**src/rtl/id_ex_pkg.sv**
```systemverilog
// Shared widths, ALU command encodings and field structs for the ID/EX pipeline register.
// Optional FWD_SRC_EN adds the forwarding source addresses to data_t.
package id_ex_pkg;

  localparam int DATA_W     = 32;
  localparam int REG_ADDR_W = 4;
  localparam int CMD_W      = 4;
  localparam int SHOP_W     = 12;
  localparam int SIMM_W     = 24;
  localparam int SR_W       = 4;

  localparam logic [CMD_W-1:0] EXE_NOP = 4'b0000;
  localparam logic [CMD_W-1:0] EXE_MOV = 4'b0001;
  localparam logic [CMD_W-1:0] EXE_ADD = 4'b0010;
  localparam logic [CMD_W-1:0] EXE_ADC = 4'b0011;
  localparam logic [CMD_W-1:0] EXE_SUB = 4'b0100;
  localparam logic [CMD_W-1:0] EXE_SBC = 4'b0101;
  localparam logic [CMD_W-1:0] EXE_AND = 4'b0110;
  localparam logic [CMD_W-1:0] EXE_ORR = 4'b0111;
  localparam logic [CMD_W-1:0] EXE_EOR = 4'b1000;
  localparam logic [CMD_W-1:0] EXE_MVN = 4'b1001;

  typedef struct packed {
    logic             wb_en;
    logic             mem_r_en;
    logic             mem_w_en;
    logic             b;
    logic             s;
    logic [CMD_W-1:0] exe_cmd;
  } ctrl_t;

  typedef struct packed {
    logic [DATA_W-1:0]     pc;
    logic [DATA_W-1:0]     val_rn;
    logic [DATA_W-1:0]     val_rm;
    logic                  i;
    logic [SHOP_W-1:0]     shift_operand;
    logic [SIMM_W-1:0]     simm24;
    logic [REG_ADDR_W-1:0] dest;
    logic [SR_W-1:0]       sr;
`ifdef FWD_SRC_EN
    logic [REG_ADDR_W-1:0] src1;
    logic [REG_ADDR_W-1:0] src2;
`endif
  } data_t;

endpackage

```
**src/rtl/stage_field_reg.sv**
```systemverilog
// Generic pipeline field register: reset/clear to zero beats hold, otherwise load d.
module stage_field_reg #(
  parameter int W = 1
) (
  input  logic         clk,
  input  logic         rst,
  input  logic         clr,
  input  logic         hold,
  input  logic [W-1:0] d,
  output logic [W-1:0] q
);

  logic [W-1:0] r_q;

  always_ff @(posedge clk) begin
    if (rst || clr) begin
      r_q <= '0;
    end else if (!hold) begin
      r_q <= d;
    end
  end

  assign q = r_q;

endmodule

```
**src/rtl/id_ex_reg.sv**
```systemverilog
// ID->EX pipeline register with freeze (hold), flush (bubble) and a valid bit.
// Define FWD_SRC_EN to also carry the source register addresses to the forwarding unit.
module id_ex_reg #(
  parameter int DATA_W     = id_ex_pkg::DATA_W,
  parameter int REG_ADDR_W = id_ex_pkg::REG_ADDR_W,
  parameter int CMD_W      = id_ex_pkg::CMD_W
) (
  input  logic                  clk,
  input  logic                  rst,
  input  logic                  freeze,
  input  logic                  flush,
  input  logic                  id_valid,
  input  logic                  id_wb_en,
  input  logic                  id_mem_r_en,
  input  logic                  id_mem_w_en,
  input  logic                  id_b,
  input  logic                  id_s,
  input  logic [CMD_W-1:0]      id_exe_cmd,
  input  logic [DATA_W-1:0]     id_pc,
  input  logic [DATA_W-1:0]     id_val_rn,
  input  logic [DATA_W-1:0]     id_val_rm,
  input  logic                  id_i,
  input  logic [11:0]           id_shift_operand,
  input  logic [23:0]           id_simm24,
  input  logic [REG_ADDR_W-1:0] id_dest,
  input  logic [3:0]            id_sr,
`ifdef FWD_SRC_EN
  input  logic [REG_ADDR_W-1:0] id_src1,
  input  logic [REG_ADDR_W-1:0] id_src2,
  output logic [REG_ADDR_W-1:0] ex_src1,
  output logic [REG_ADDR_W-1:0] ex_src2,
`endif
  output logic                  ex_wb_en,
  output logic                  ex_mem_r_en,
  output logic                  ex_mem_w_en,
  output logic                  ex_b,
  output logic                  ex_s,
  output logic [CMD_W-1:0]      ex_exe_cmd,
  output logic [DATA_W-1:0]     ex_pc,
  output logic [DATA_W-1:0]     ex_val_rn,
  output logic [DATA_W-1:0]     ex_val_rm,
  output logic                  ex_i,
  output logic [11:0]           ex_shift_operand,
  output logic [23:0]           ex_simm24,
  output logic [REG_ADDR_W-1:0] ex_dest,
  output logic [3:0]            ex_sr,
  output logic                  ex_mem_cmd,
  output logic                  ex_valid
);
  import id_ex_pkg::*;

  // Stage protocol: freeze holds every field bit-stable; flush inserts an all-zero
  // bubble and wins over freeze; an invalid ID slot loads with control bits zeroed.
  ctrl_t w_ctrl_d, w_ctrl_q;
  data_t w_data_d, w_data_q;
  logic  r_valid;
  logic  r_mem_cmd;

  always_comb begin
    w_ctrl_d = '0;
    if (id_valid) begin
      w_ctrl_d.wb_en    = id_wb_en;
      w_ctrl_d.mem_r_en = id_mem_r_en;
      w_ctrl_d.mem_w_en = id_mem_w_en;
      w_ctrl_d.b        = id_b;
      w_ctrl_d.s        = id_s;
      w_ctrl_d.exe_cmd  = id_exe_cmd;
    end
  end

  always_comb begin
    w_data_d               = '0;
    w_data_d.pc            = id_pc;
    w_data_d.val_rn        = id_val_rn;
    w_data_d.val_rm        = id_val_rm;
    w_data_d.i             = id_i;
    w_data_d.shift_operand = id_shift_operand;
    w_data_d.simm24        = id_simm24;
    w_data_d.dest          = id_dest;
    w_data_d.sr            = id_sr;
`ifdef FWD_SRC_EN
    w_data_d.src1          = id_src1;
    w_data_d.src2          = id_src2;
`endif
  end

  stage_field_reg #(.W($bits(ctrl_t))) u_ctrl_reg (
    .clk  (clk),
    .rst  (rst),
    .clr  (flush),
    .hold (freeze),
    .d    (w_ctrl_d),
    .q    (w_ctrl_q)
  );

  stage_field_reg #(.W($bits(data_t))) u_data_reg (
    .clk  (clk),
    .rst  (rst),
    .clr  (flush),
    .hold (freeze),
    .d    (w_data_d),
    .q    (w_data_q)
  );

  // mem_cmd is precomputed here so the operand generator sees a registered signal.
  always_ff @(posedge clk) begin
    if (rst || flush) begin
      r_valid   <= 1'b0;
      r_mem_cmd <= 1'b0;
    end else if (!freeze) begin
      r_valid   <= id_valid;
      r_mem_cmd <= id_valid & (id_mem_r_en | id_mem_w_en);
    end
  end

  assign ex_wb_en         = w_ctrl_q.wb_en;
  assign ex_mem_r_en      = w_ctrl_q.mem_r_en;
  assign ex_mem_w_en      = w_ctrl_q.mem_w_en;
  assign ex_b             = w_ctrl_q.b;
  assign ex_s             = w_ctrl_q.s;
  assign ex_exe_cmd       = w_ctrl_q.exe_cmd;
  assign ex_pc            = w_data_q.pc;
  assign ex_val_rn        = w_data_q.val_rn;
  assign ex_val_rm        = w_data_q.val_rm;
  assign ex_i             = w_data_q.i;
  assign ex_shift_operand = w_data_q.shift_operand;
  assign ex_simm24        = w_data_q.simm24;
  assign ex_dest          = w_data_q.dest;
  assign ex_sr            = w_data_q.sr;
`ifdef FWD_SRC_EN
  assign ex_src1          = w_data_q.src1;
  assign ex_src2          = w_data_q.src2;
`endif
  assign ex_mem_cmd       = r_mem_cmd;
  assign ex_valid         = r_valid;

endmodule

```
**config.mk**
```make
export PLATFORM = asap7
export DESIGN_NAME = id_ex_reg
export DESIGN_NICKNAME = d
export VERILOG_FILES = /design/src/rtl/id_ex_pkg.sv /design/src/rtl/stage_field_reg.sv /design/src/rtl/id_ex_reg.sv
export SDC_FILE = /design/constraint.sdc
export NUM_CORES = 1
export LEC_CHECK = 0
export ABC_AREA = 0
export BUFFER_PORTS_ARGS = -buffer_cell BUFx3_ASAP7_75t_R
export CAP_MARGIN = 20
export CORE_UTILIZATION = 55
export CORNER = WC
export CTS_CLUSTER_DIAMETER = 20
export DETAILED_ROUTE_END_ITERATION = 8
export PLACE_DENSITY = 0.88
export SLEW_MARGIN = 5
export SYNTH_ARGS = -nofsm -noshare
export SYNTH_HDL_FRONTEND = slang
export SYNTH_SLANG_ARGS = --single-unit
```
**constraint.sdc**
```tcl
# times in ps, capacitances in fF
create_clock -name clk -period 630 [get_ports clk]
set_input_delay 63 -clock clk [delete_from_list [all_inputs] [get_ports clk]]
set_output_delay 63 -clock clk [all_outputs]
set_load 0.5 [all_outputs]
```
==> results of run 1 <==
-- area by class of cell --
cell class                 instances  share of cell area, %
tap                              100                   2.42
clock inverter                     8                  0.979
clock buffer                      24                   4.53
multi-input combinational        315                   26.4
inverter                         153                   5.60
timing repair buffer             323                   23.3
sequential                       152                   36.7
-- placed cells by master (no fill, tap or decap), types with 9 or more instances in the layout --
cell / count
DFFHQNx1: 152
AND2x2: 10
BUFx10: 16
BUFx2: 11
INVx1: 152
AND3x1: 9
OR2x2: 142
BUFx3: 310
OA211x2: 143
OA21x2: 10
-- cell families after synthesis --
group / share of synthesized area (%)
buf+inv: 26.5
compound gates: 17.1
flops: 42.8
simple gates: 13.7
-- worst register-to-register path, stage delays in order, from the launching register on --
cell      delay (ps)
DFFHQNx1          76
INVx1             23
AND2x2            32
OA21x2            31
-- repair_timing --
action | CTS | global route
hold buffers | 9 | 0
resized for setup | 0 | 0
hold endpoints to repair | 9 | 0
-- state kept, by name, summed over array words and instances, names as in the netlist --
register      cells
u_data_reg.q    141
u_ctrl_reg.q      9
ex_mem_cmd        1
ex_valid          1
-- how the worst min path moves through the flow --
| stage | from | endpoint | slack (ps) | depth (start not counted) |
|---|---|---|---|---|
| after floorplan | id_exe_cmd[0] | u_ctrl_reg.q[0]$_SDFFE_PP0N_ | 101 | 2 |
| after global placement | u_data_reg.q[68]$_SDFFE_PP0N_ | u_data_reg.q[68]$_SDFFE_PP0N_ | 113 | 2 |
| after detailed placement | u_data_reg.q[51]$_SDFFE_PP0N_ | u_data_reg.q[51]$_SDFFE_PP0N_ | 113 | 2 |
| after CTS | id_valid | u_ctrl_reg.q[2]$_SDFFE_PP0N_ | 8 | 3 |
| after global routing | id_valid | u_ctrl_reg.q[2]$_SDFFE_PP0N_ | 6 | 3 |
| final | id_valid | u_ctrl_reg.q[2]$_SDFFE_PP0N_ | 12 | 3 |
-- power breakdown --
part | internal, mW | switching [mW] | total [mW]
logic | 0.0462 | 0.0250 | 0.0724
registers | 0.236 | 0.00248 | 0.239
clock network | 0.150 | 0.0918 | 0.242
total | 0.432 | 0.119 | 0.553
-- stage by stage --
step | utilization (%) | cell area, sq um
finish | 65.4 | 121
global route | 65.4 | 121
CTS | 65.4 | 121
detailed placement | 61.5 | 113
global placement | 61.5 | 113
floorplan | - | 104
-- routing by layer --
layer,routed length (microns),global-route usage (%),part of all wire (%),vias up
M3,855,17.4,40,572
M4,361,6.55,17,179
M7,0,0,0,-
M5,162,5.06,7.7,2
M2,735,22.2,35,3408
M6,0,0,0,0
M1,-,-,-,2707
==> impl_metrics.py, run 1 <==
metrics = {
    "clock_network": {
        "cts_tree": "built",
        "cts_buffers": 17,
        "clkTransAtPathRegs_ps": 25,
        "h-tree-depth": 4,
        "cts_setup_buffers": 0,
        "clock_sinks": 152,
        "root_buffer": "BUFx4",
        "clk_path_buf_depth": 2,
        "clock_latency_ps": 121,
    },
    "die": {
        "die_h_microns": 15.7,
        "die-area_sq_um": 247,
        "rows": 50,
        "initial_utilization_pct": 56.2,
        "core_area_sq_um": 184,
        "die_w_microns": 15.7,
        "io_pins": 307,
    },
    "setup_path": {
        "required_ps": 567,
        "critPathCaptureType": "output pin",
        "path_depth": 2,
        "crit_start": "u_data_reg.q[94]$_SDFFE_PP0N_",
        "worst-path-buf-inv": 2,
        "worstReg2RegStart": "u_ctrl_reg.q[5]$_SDFFE_PP0N_",
        "cp-start-kind": "flip-flop",
        "max_stage_delay_ps": 74,
        "r2r_cells": 3,
        "crit_fanout": 2,
        "r2r-end": "u_ctrl_reg.q[5]$_SDFFE_PP0N_",
        "crit_chain": "INVx1 -> BUFx3",
        "cpMaxStageDelayCell": "DFFHQNx1",
        "worst-r2r-setup-slack_ps": 452,
        "crit_family": "flip-flops",
        "crit_end": "ex_val_rn[17]",
        "crit_type": "reg -> out",
        "crit_arrival_ps": 253,
    },
    "synth": {
        "synth.cell_area_sq_um": 104,
        "synth_nets": 967,
        "avgSynthCellArea_sq_um": 0.128,
        "synthArstFlopShare_pct": 0,
        "synth_top_flop_cell": "DFFHQNx1",
        "synth_top_area_cell": "DFFHQNx1",
        "synthTopCellsByArea": "DFFHQNx1 (43%), OA211x2 (16%), OR2x2 (12%), BUFx6f (10%), BUFx2 (7.7%)",
        "ys_ff_latch": 152,
        "yosys_warnings": 1,
        "seq_area_frac_synth_pct": 42.8,
        "synth_cell_types": 13,
        "synth_top_area_share_pct": 42.8,
        "syn_inst": 812,
        "ys_top_cells_by_count": "DFFHQNx1 (152), INVx1 (152), OA211x2 (143)",
    },
    "placed_design": {
        "place.gp.congestion": 0.557,
        "place_ws_ps": 213,
        "portBuffers": 306,
        "hpwlAfterDp_microns": 1540,
        "dp_cells": 1034,
    },
    "final_layout": {
        "regArea_sq_um": 44.3,
        "area_growth_pct": 16.4,
        "drive_above_1_share_pct": 67.8,
        "multiInputGateArea_sq_um": 31.9,
        "nets": 1117,
        "n_antenna_cell": 0,
        "stdcell_count": 1075,
        "fillers": 919,
    },
    "sta": {
        "fin_crit_sh_pct": 50.1,
        "tightest_slew_ps": 237,
        "slew_viol_final": 0,
        "setup_tns_ps": 0,
        "skew_ps": 0,
        "post-route-min-period_ps": 316,
        "rsz0062_at_grt": "no",
        "slew_headroom_pct": 26.0,
        "hold_viol": 0,
        "setup-violations-final": 0,
        "max_clock_freq_ghz": 3.17,
        "layout_setup_ws_ps": 314,
        "whs_ps": 11.7,
    },
    "global_routing": {
        "grt_first_pass_wirelength_microns": 3240,
        "grt_pass1_vias": 6532,
        "grt_max_degree": 79,
        "grt_util_all_layers_pct": 10.3,
        "gr-total-overflow": 0,
    },
    "route": {
        "dr.pass1.iters": 4,
        "drc": 0,
        "viasPerCell": 6.39,
        "drt_iter0_markers": 272,
        "wl_microns": 2120,
        "wire_per_inst_microns": 1.97,
        "vias": 6868,
        "ant_nets": 0,
    },
    "power": {
        "vdd_drop_max_uv": 2020,
        "p_per_area_nw_per_um2": 4580,
        "p_leak_nw": 1780,
        "power_mw": 0.553,
    },
    "min_path": {
        "min_path_type": "in -> reg",
    },
    "status": {
        "outcome": "finished clean",
    },
    "job": {
        "drv_cap": 0,
    },
}
Power figures use the tool's default switching activity.
==> inputs of run 2 (changes only) <==
--- a/config.mk
+++ b/config.mk
@@ -8,11 +8,11 @@
 export ABC_AREA = 0
 export BUFFER_PORTS_ARGS = -buffer_cell BUFx3_ASAP7_75t_R
 export CAP_MARGIN = 20
-export CORE_UTILIZATION = 55
+export CORE_UTILIZATION = 46
 export CORNER = WC
 export CTS_CLUSTER_DIAMETER = 20
 export DETAILED_ROUTE_END_ITERATION = 8
-export PLACE_DENSITY = 0.88
+export PLACE_DENSITY = 0.78
 export SLEW_MARGIN = 5
 export SYNTH_ARGS = -nofsm -noshare
 export SYNTH_HDL_FRONTEND = slang
==> constraint.sdc (replaced) <==
# times in ps, capacitances in fF
create_clock -name clk -period 270 [get_ports clk]
set_input_delay 27 -clock clk [delete_from_list [all_inputs] [get_ports clk]]
set_output_delay 27 -clock clk [all_outputs]
set_load 0.5 [all_outputs]
==> run 2 against run 1 <==
The flow now finishes with violations (setup timing). Flip-flop and latch count unchanged. Clock skew unchanged. Setup slack worse by 340 ps. Global-route usage up 1.3 points. Utilization up 4.5 points. Die area up 17%. Critical path type unchanged. Critical endpoint is now ex_simm24[12].
==> impl_metrics.py, run 2 (synthesis gave the netlist of run 1 again) <==
metrics = {
    "clock_network": {
        "clkTransAtPathRegs_ps": 26,
        "h-tree-depth": 4,
        "cts_tree": "built",
        "clk_path_buf_depth": 2,
        "clock_sinks": 152,
        "clock_latency_ps": 122,
        "cts_buffers": 17,
        "root_buffer": "BUFx4",
    },
    "setup_path": {
        "required_ps": 243,
        "crit_fanout": 2,
        "critPathCaptureType": "output pin",
        "cp-start-kind": "flip-flop",
        "max_stage_delay_ps": 85,
        "cpMaxStageDelayCell": "DFFHQNx1",
        "crit_arrival_ps": 268,
        "crit_type": "reg -> out",
        "crit_chain": "INVx1 -> BUFx3",
    },
    "route": {
        "drc": 0,
        "vias": 9378,
        "viasPerCell": 6.10,
        "drt_iter0_markers": 203,
        "ant_nets": 0,
        "wire_per_inst_microns": 2.03,
        "dr.pass1.iters": 4,
        "wl_microns": 3120,
    },
    "final_layout": {
        "mostFrequentLayoutCell": "BUFx2",
        "nets": 1570,
        "stdcell_count": 1537,
        "fillers": 802,
        "drive_above_1_share_pct": 78.1,
        "area_growth_pct": 49.8,
        "largest_reg_flops": 141,
        "n_antenna_cell": 0,
        "layout_common_cells": "BUFx2 (455), BUFx3 (308), DFFHQNx1 (152), INVx1 (150), OA211x2 (143)",
    },
    "sta": {
        "slew_viol_final": 0,
        "hold_viol": 0,
        "layout_setup_ws_ps": -25.0,
        "max_clock_freq_ghz": 3.39,
        "tightest_slew_ps": 127,
        "post-route-min-period_ps": 295,
        "slew_headroom_pct": 60.2,
        "fin_crit_sh_pct": 109,
        "whs_ps": 4.90,
        "rsz0062_at_grt": "yes",
        "skew_ps": 0,
        "setup-violations-final": 152,
    },
    "die": {
        "die_h_microns": 17.0,
        "die_w_microns": 17.0,
        "io_pins": 307,
        "rows": 55,
        "core_area_sq_um": 222,
        "initial_utilization_pct": 46.7,
        "die-area_sq_um": 289,
    },
    "power": {
        "p_per_area_nw_per_um2": 9240,
        "power_mw": 1.43,
        "vdd_drop_max_uv": 4690,
        "p_leak_nw": 2420,
    },
    "global_routing": {
        "grt_util_all_layers_pct": 11.5,
        "gr-total-overflow": 0,
        "grt_first_pass_wirelength_microns": 4220,
        "grt_pass1_vias": 8452,
        "grt_max_degree": 65,
    },
    "job": {
        "drv_cap": 0,
    },
    "placed_design": {
        "place_ws_ps": 2.87,
        "dp_cells": 1056,
        "portBuffers": 306,
        "place.gp.congestion": 0.560,
        "hpwlAfterDp_microns": 1630,
    },
    "status": {
        "violations": "setup timing",
        "outcome": "finished, violations left",
    },
    "min_path": {
        "min_path_type": "in -> reg",
    },
}
[run 2: critical path, delay by kind of cell (launching register included)]
kind / cells / cell delay, ps
buffers and inverters: 2 / 58
flip-flops: 1 / 85
[run 2: final timing paths]
check	from	endpoint	slack [ps]	cells after the start
min reg2reg	u_data_reg.q[118]$_SDFFE_PP0N_	u_data_reg.q[118]$_SDFFE_PP0N_	114	2
max	u_data_reg.q[20]$_SDFFE_PP0N_	ex_simm24[12]	-25	2
max reg2reg	u_ctrl_reg.q[7]$_SDFFE_PP0N_	u_ctrl_reg.q[7]$_SDFFE_PP0N_	19	6
min	id_shift_operand[10]	u_data_reg.q[42]$_SDFFE_PP0N_	5	4
[run 2: area by class of cell]
type                       instances  area, sq um  area share [%]
timing repair buffer             776         62.0            40.0
sequential                       152         44.3            28.5
multi-input combinational        315         31.9            20.5
inverter                         153         6.78            4.37
clock buffer                      25         6.18            3.98
tap                              110         3.21            2.07
clock inverter                     6        0.846           0.545
[run 2: stage by stage]
stage / area, sq um / utilization (%) / setup TNS [ps]
3_5_place_dp: 115 / 51.9 / 0
3_3_place_gp: 115 / 51.9 / 0
6_report: 155 / 69.9 / -1221
5_1_grt: 155 / 69.9 / -3184
2_1_floorplan: 104 / - / 0
4_1_cts: 146 / 65.6 / -1363
[run 2: metal layers]
metal | up-vias | global-route usage (%) | wire [microns]
M1 | 3612 | - | -
M5 | 0 | 3.43 | 124
M6 | 0 | 0 | 0
M3 | 813 | 23.2 | 1550
M2 | 4807 | 23.8 | 987
M4 | 146 | 5.98 | 454
M7 | - | 0 | 0
[run 2: repair_timing]
action,in CTS,in global routing
endpoints found under the setup margin,152,152
hold buffers,232,53
setup buffers,88,77
resized for setup,0,2
hold endpoints to repair,152,53
[run 2: power breakdown]
part	internal (mW)	switching, mW	total (mW)
Clock	0.398	0.222	0.620
Sequential	0.550	0.00636	0.557
Combinational	0.167	0.0883	0.257
==> inputs of run 3 (changes only) <==
--- a/config.mk
+++ b/config.mk
@@ -8,11 +8,13 @@
 export ABC_AREA = 0
 export BUFFER_PORTS_ARGS = -buffer_cell BUFx3_ASAP7_75t_R
 export CAP_MARGIN = 20
-export CORE_UTILIZATION = 46
+export CELL_PAD_IN_SITES_DETAIL_PLACEMENT = 1
+export CELL_PAD_IN_SITES_GLOBAL_PLACEMENT = 1
+export CORE_UTILIZATION = 35
 export CORNER = WC
 export CTS_CLUSTER_DIAMETER = 20
 export DETAILED_ROUTE_END_ITERATION = 8
-export PLACE_DENSITY = 0.78
+export PLACE_DENSITY_LB_ADDON = 0.1
 export SLEW_MARGIN = 5
 export SYNTH_ARGS = -nofsm -noshare
 export SYNTH_HDL_FRONTEND = slang
==> run 3 against run 2 <==
The run still ends with setup timing unresolved. First-iteration DRC count down 41%. Routed wire length down 0.51%. Setup slack better by 3.4 ps. Utilization down 16 points. Flip-flop and latch count unchanged. Clock power up 9.5%. Global-route usage down 2.1 points. Clock skew unchanged.
==> impl_metrics.py, run 3 (synthesis gave the netlist of run 1 again) <==
metrics = {
    "global_routing": {
        "grt_first_pass_wirelength_microns": 4420,
        "grt_util_all_layers_pct": 9.45,
        "gr-total-overflow": 0,
        "grt_pass1_vias": 8672,
        "grt_max_degree": 33,
    },
    "route": {
        "dr_wl_m3_microns": 1470,
        "wire_per_inst_microns": 1.98,
        "wl_m4_microns": 319,
        "m2_length_microns": 1170,
        "drt_iter0_markers": 119,
        "wl_microns": 3100,
        "vias": 9080,
        "viasPerCell": 5.79,
        "drc": 0,
        "ant_nets": 0,
        "dr.pass1.iters": 4,
    },
    "clock_network": {
        "cts_tree": "built",
        "clock_sinks": 152,
        "h-tree-depth": 4,
        "clk_path_buf_depth": 2,
        "cts_buffers": 17,
        "clkTransAtPathRegs_ps": 26,
        "clock_latency_ps": 125,
        "root_buffer": "BUFx4",
    },
    "setup_path": {
        "worst-path-buf-inv": 2,
        "worst-r2r-setup-slack_ps": 22,
        "max_stage_delay_ps": 83,
        "required_ps": 243,
        "crit_family": "flip-flops",
        "critPathCaptureType": "output pin",
        "cp-start-kind": "flip-flop",
        "crit_chain": "INVx1 -> BUFx3",
        "crit_type": "reg -> out",
        "cpMaxStageDelayCell": "DFFHQNx1",
        "crit_fanout": 2,
        "crit_arrival_ps": 265,
    },
    "final_layout": {
        "stdcell_count": 1569,
        "fillers": 2233,
        "area_growth_pct": 52.4,
        "largest_reg_flops": 141,
        "mostFrequentLayoutCell": "BUFx2",
        "n_antenna_cell": 0,
        "nets": 1585,
        "layout_common_cells": "BUFx2 (465), BUFx3 (309), DFFHQNx1 (152), INVx1 (151), OA211x2 (143)",
        "drive_above_1_share_pct": 78.3,
    },
    "status": {
        "violations": "setup timing",
        "outcome": "finished, violations left",
    },
    "sta": {
        "tightest_slew_ps": 90.7,
        "slew_viol_final": 0,
        "post-route-min-period_ps": 292,
        "slew_headroom_pct": 71.6,
        "setup-violations-final": 152,
        "setup_tns_ps": -1237,
        "fin_crit_sh_pct": 108,
        "layout_setup_ws_ps": -21.6,
        "max_clock_freq_ghz": 3.43,
        "hold_viol": 0,
        "rsz0062_at_grt": "yes",
        "skew_ps": 0,
    },
    "die": {
        "core_area_sq_um": 292,
        "die_h_microns": 19.2,
        "io_pins": 307,
        "die_w_microns": 19.2,
        "rows": 63,
        "die-area_sq_um": 369,
        "initial_utilization_pct": 35.5,
    },
    "power": {
        "vdd_drop_max_uv": 3400,
        "power_mw": 1.49,
        "p_leak_nw": 2450,
        "p_per_area_nw_per_um2": 9460,
    },
    "placed_design": {
        "place.gp.congestion": 0.539,
        "dp_cells": 1079,
        "hpwlAfterDp_microns": 1810,
        "portBuffers": 306,
    },
    "job": {
        "drv_cap": 0,
    },
    "min_path": {
        "min_path_type": "in -> reg",
    },
}
## run 3: final timing paths
check	endpoint	depth (start not counted)	startpoint
max	ex_val_rn[31]	2	u_data_reg.q[108]$_SDFFE_PP0N_
min	u_data_reg.q[120]$_SDFFE_PP0N_	4	id_pc[11]
max reg2reg	u_ctrl_reg.q[1]$_SDFFE_PP0N_	6	u_ctrl_reg.q[1]$_SDFFE_PP0N_
min reg2reg	u_data_reg.q[130]$_SDFFE_PP0N_	2	u_data_reg.q[130]$_SDFFE_PP0N_
## run 3: metal layers
layer | share of wire [%] | GRT usage (%)
M3 | 47 | 18.5
M4 | 10 | 4.73
M7 | 0 | 0
M6 | 0 | 0
M5 | 4.7 | 3.56
M2 | 38 | 19.6
## run 3: power by group
part           internal, mW  leakage (nW)  switching, mW  total, mW
sequential            0.550           405        0.00608      0.556
combinational         0.171          1880         0.0858      0.258
clock                 0.453           160          0.226      0.679
total                  1.17          2450          0.318       1.49
## run 3: worst min-delay path: stages
cell and delay, ps:
BUFx2 20, BUFx3 21, OR2x2 24, OA211x2 32
## run 3: cell type report
cell class | count | area [sq um] | area share (%)
clock buffers | 28 | 7.09 | 4.49
clock inverters | 4 | 0.671 | 0.425
inverters | 153 | 6.77 | 4.28
multi-input cells | 315 | 31.9 | 20.2
flip-flops and latches | 152 | 44.3 | 28.1
well taps | 126 | 3.67 | 2.33
repair buffers | 791 | 63.5 | 40.2
## run 3: per-stage QoR
step / utilization (%) / setup WS, ps / hold slack (ps) / instance area [sq um]
2_1_floorplan: - / 16.4 / 64.7 / 104
3_3_place_gp: 40.0 / 12.0 / 89.3 / 117
3_5_place_dp: 40.0 / 7.57 / 90.0 / 117
4_1_cts: 50.8 / -15.7 / -23.6 / 148
5_1_grt: 54.1 / -37.4 / -0.114 / 158
6_report: 54.1 / -21.6 / 4.60 / 158
## run 3: repair_timing
action | 4_1_cts | 5_1_grt
hold buffers | 241 | 65
endpoints found under the setup margin | 152 | 152
resized for setup | 0 | 1
hold endpoints to repair | 151 | 44
setup buffers | 87 | 65
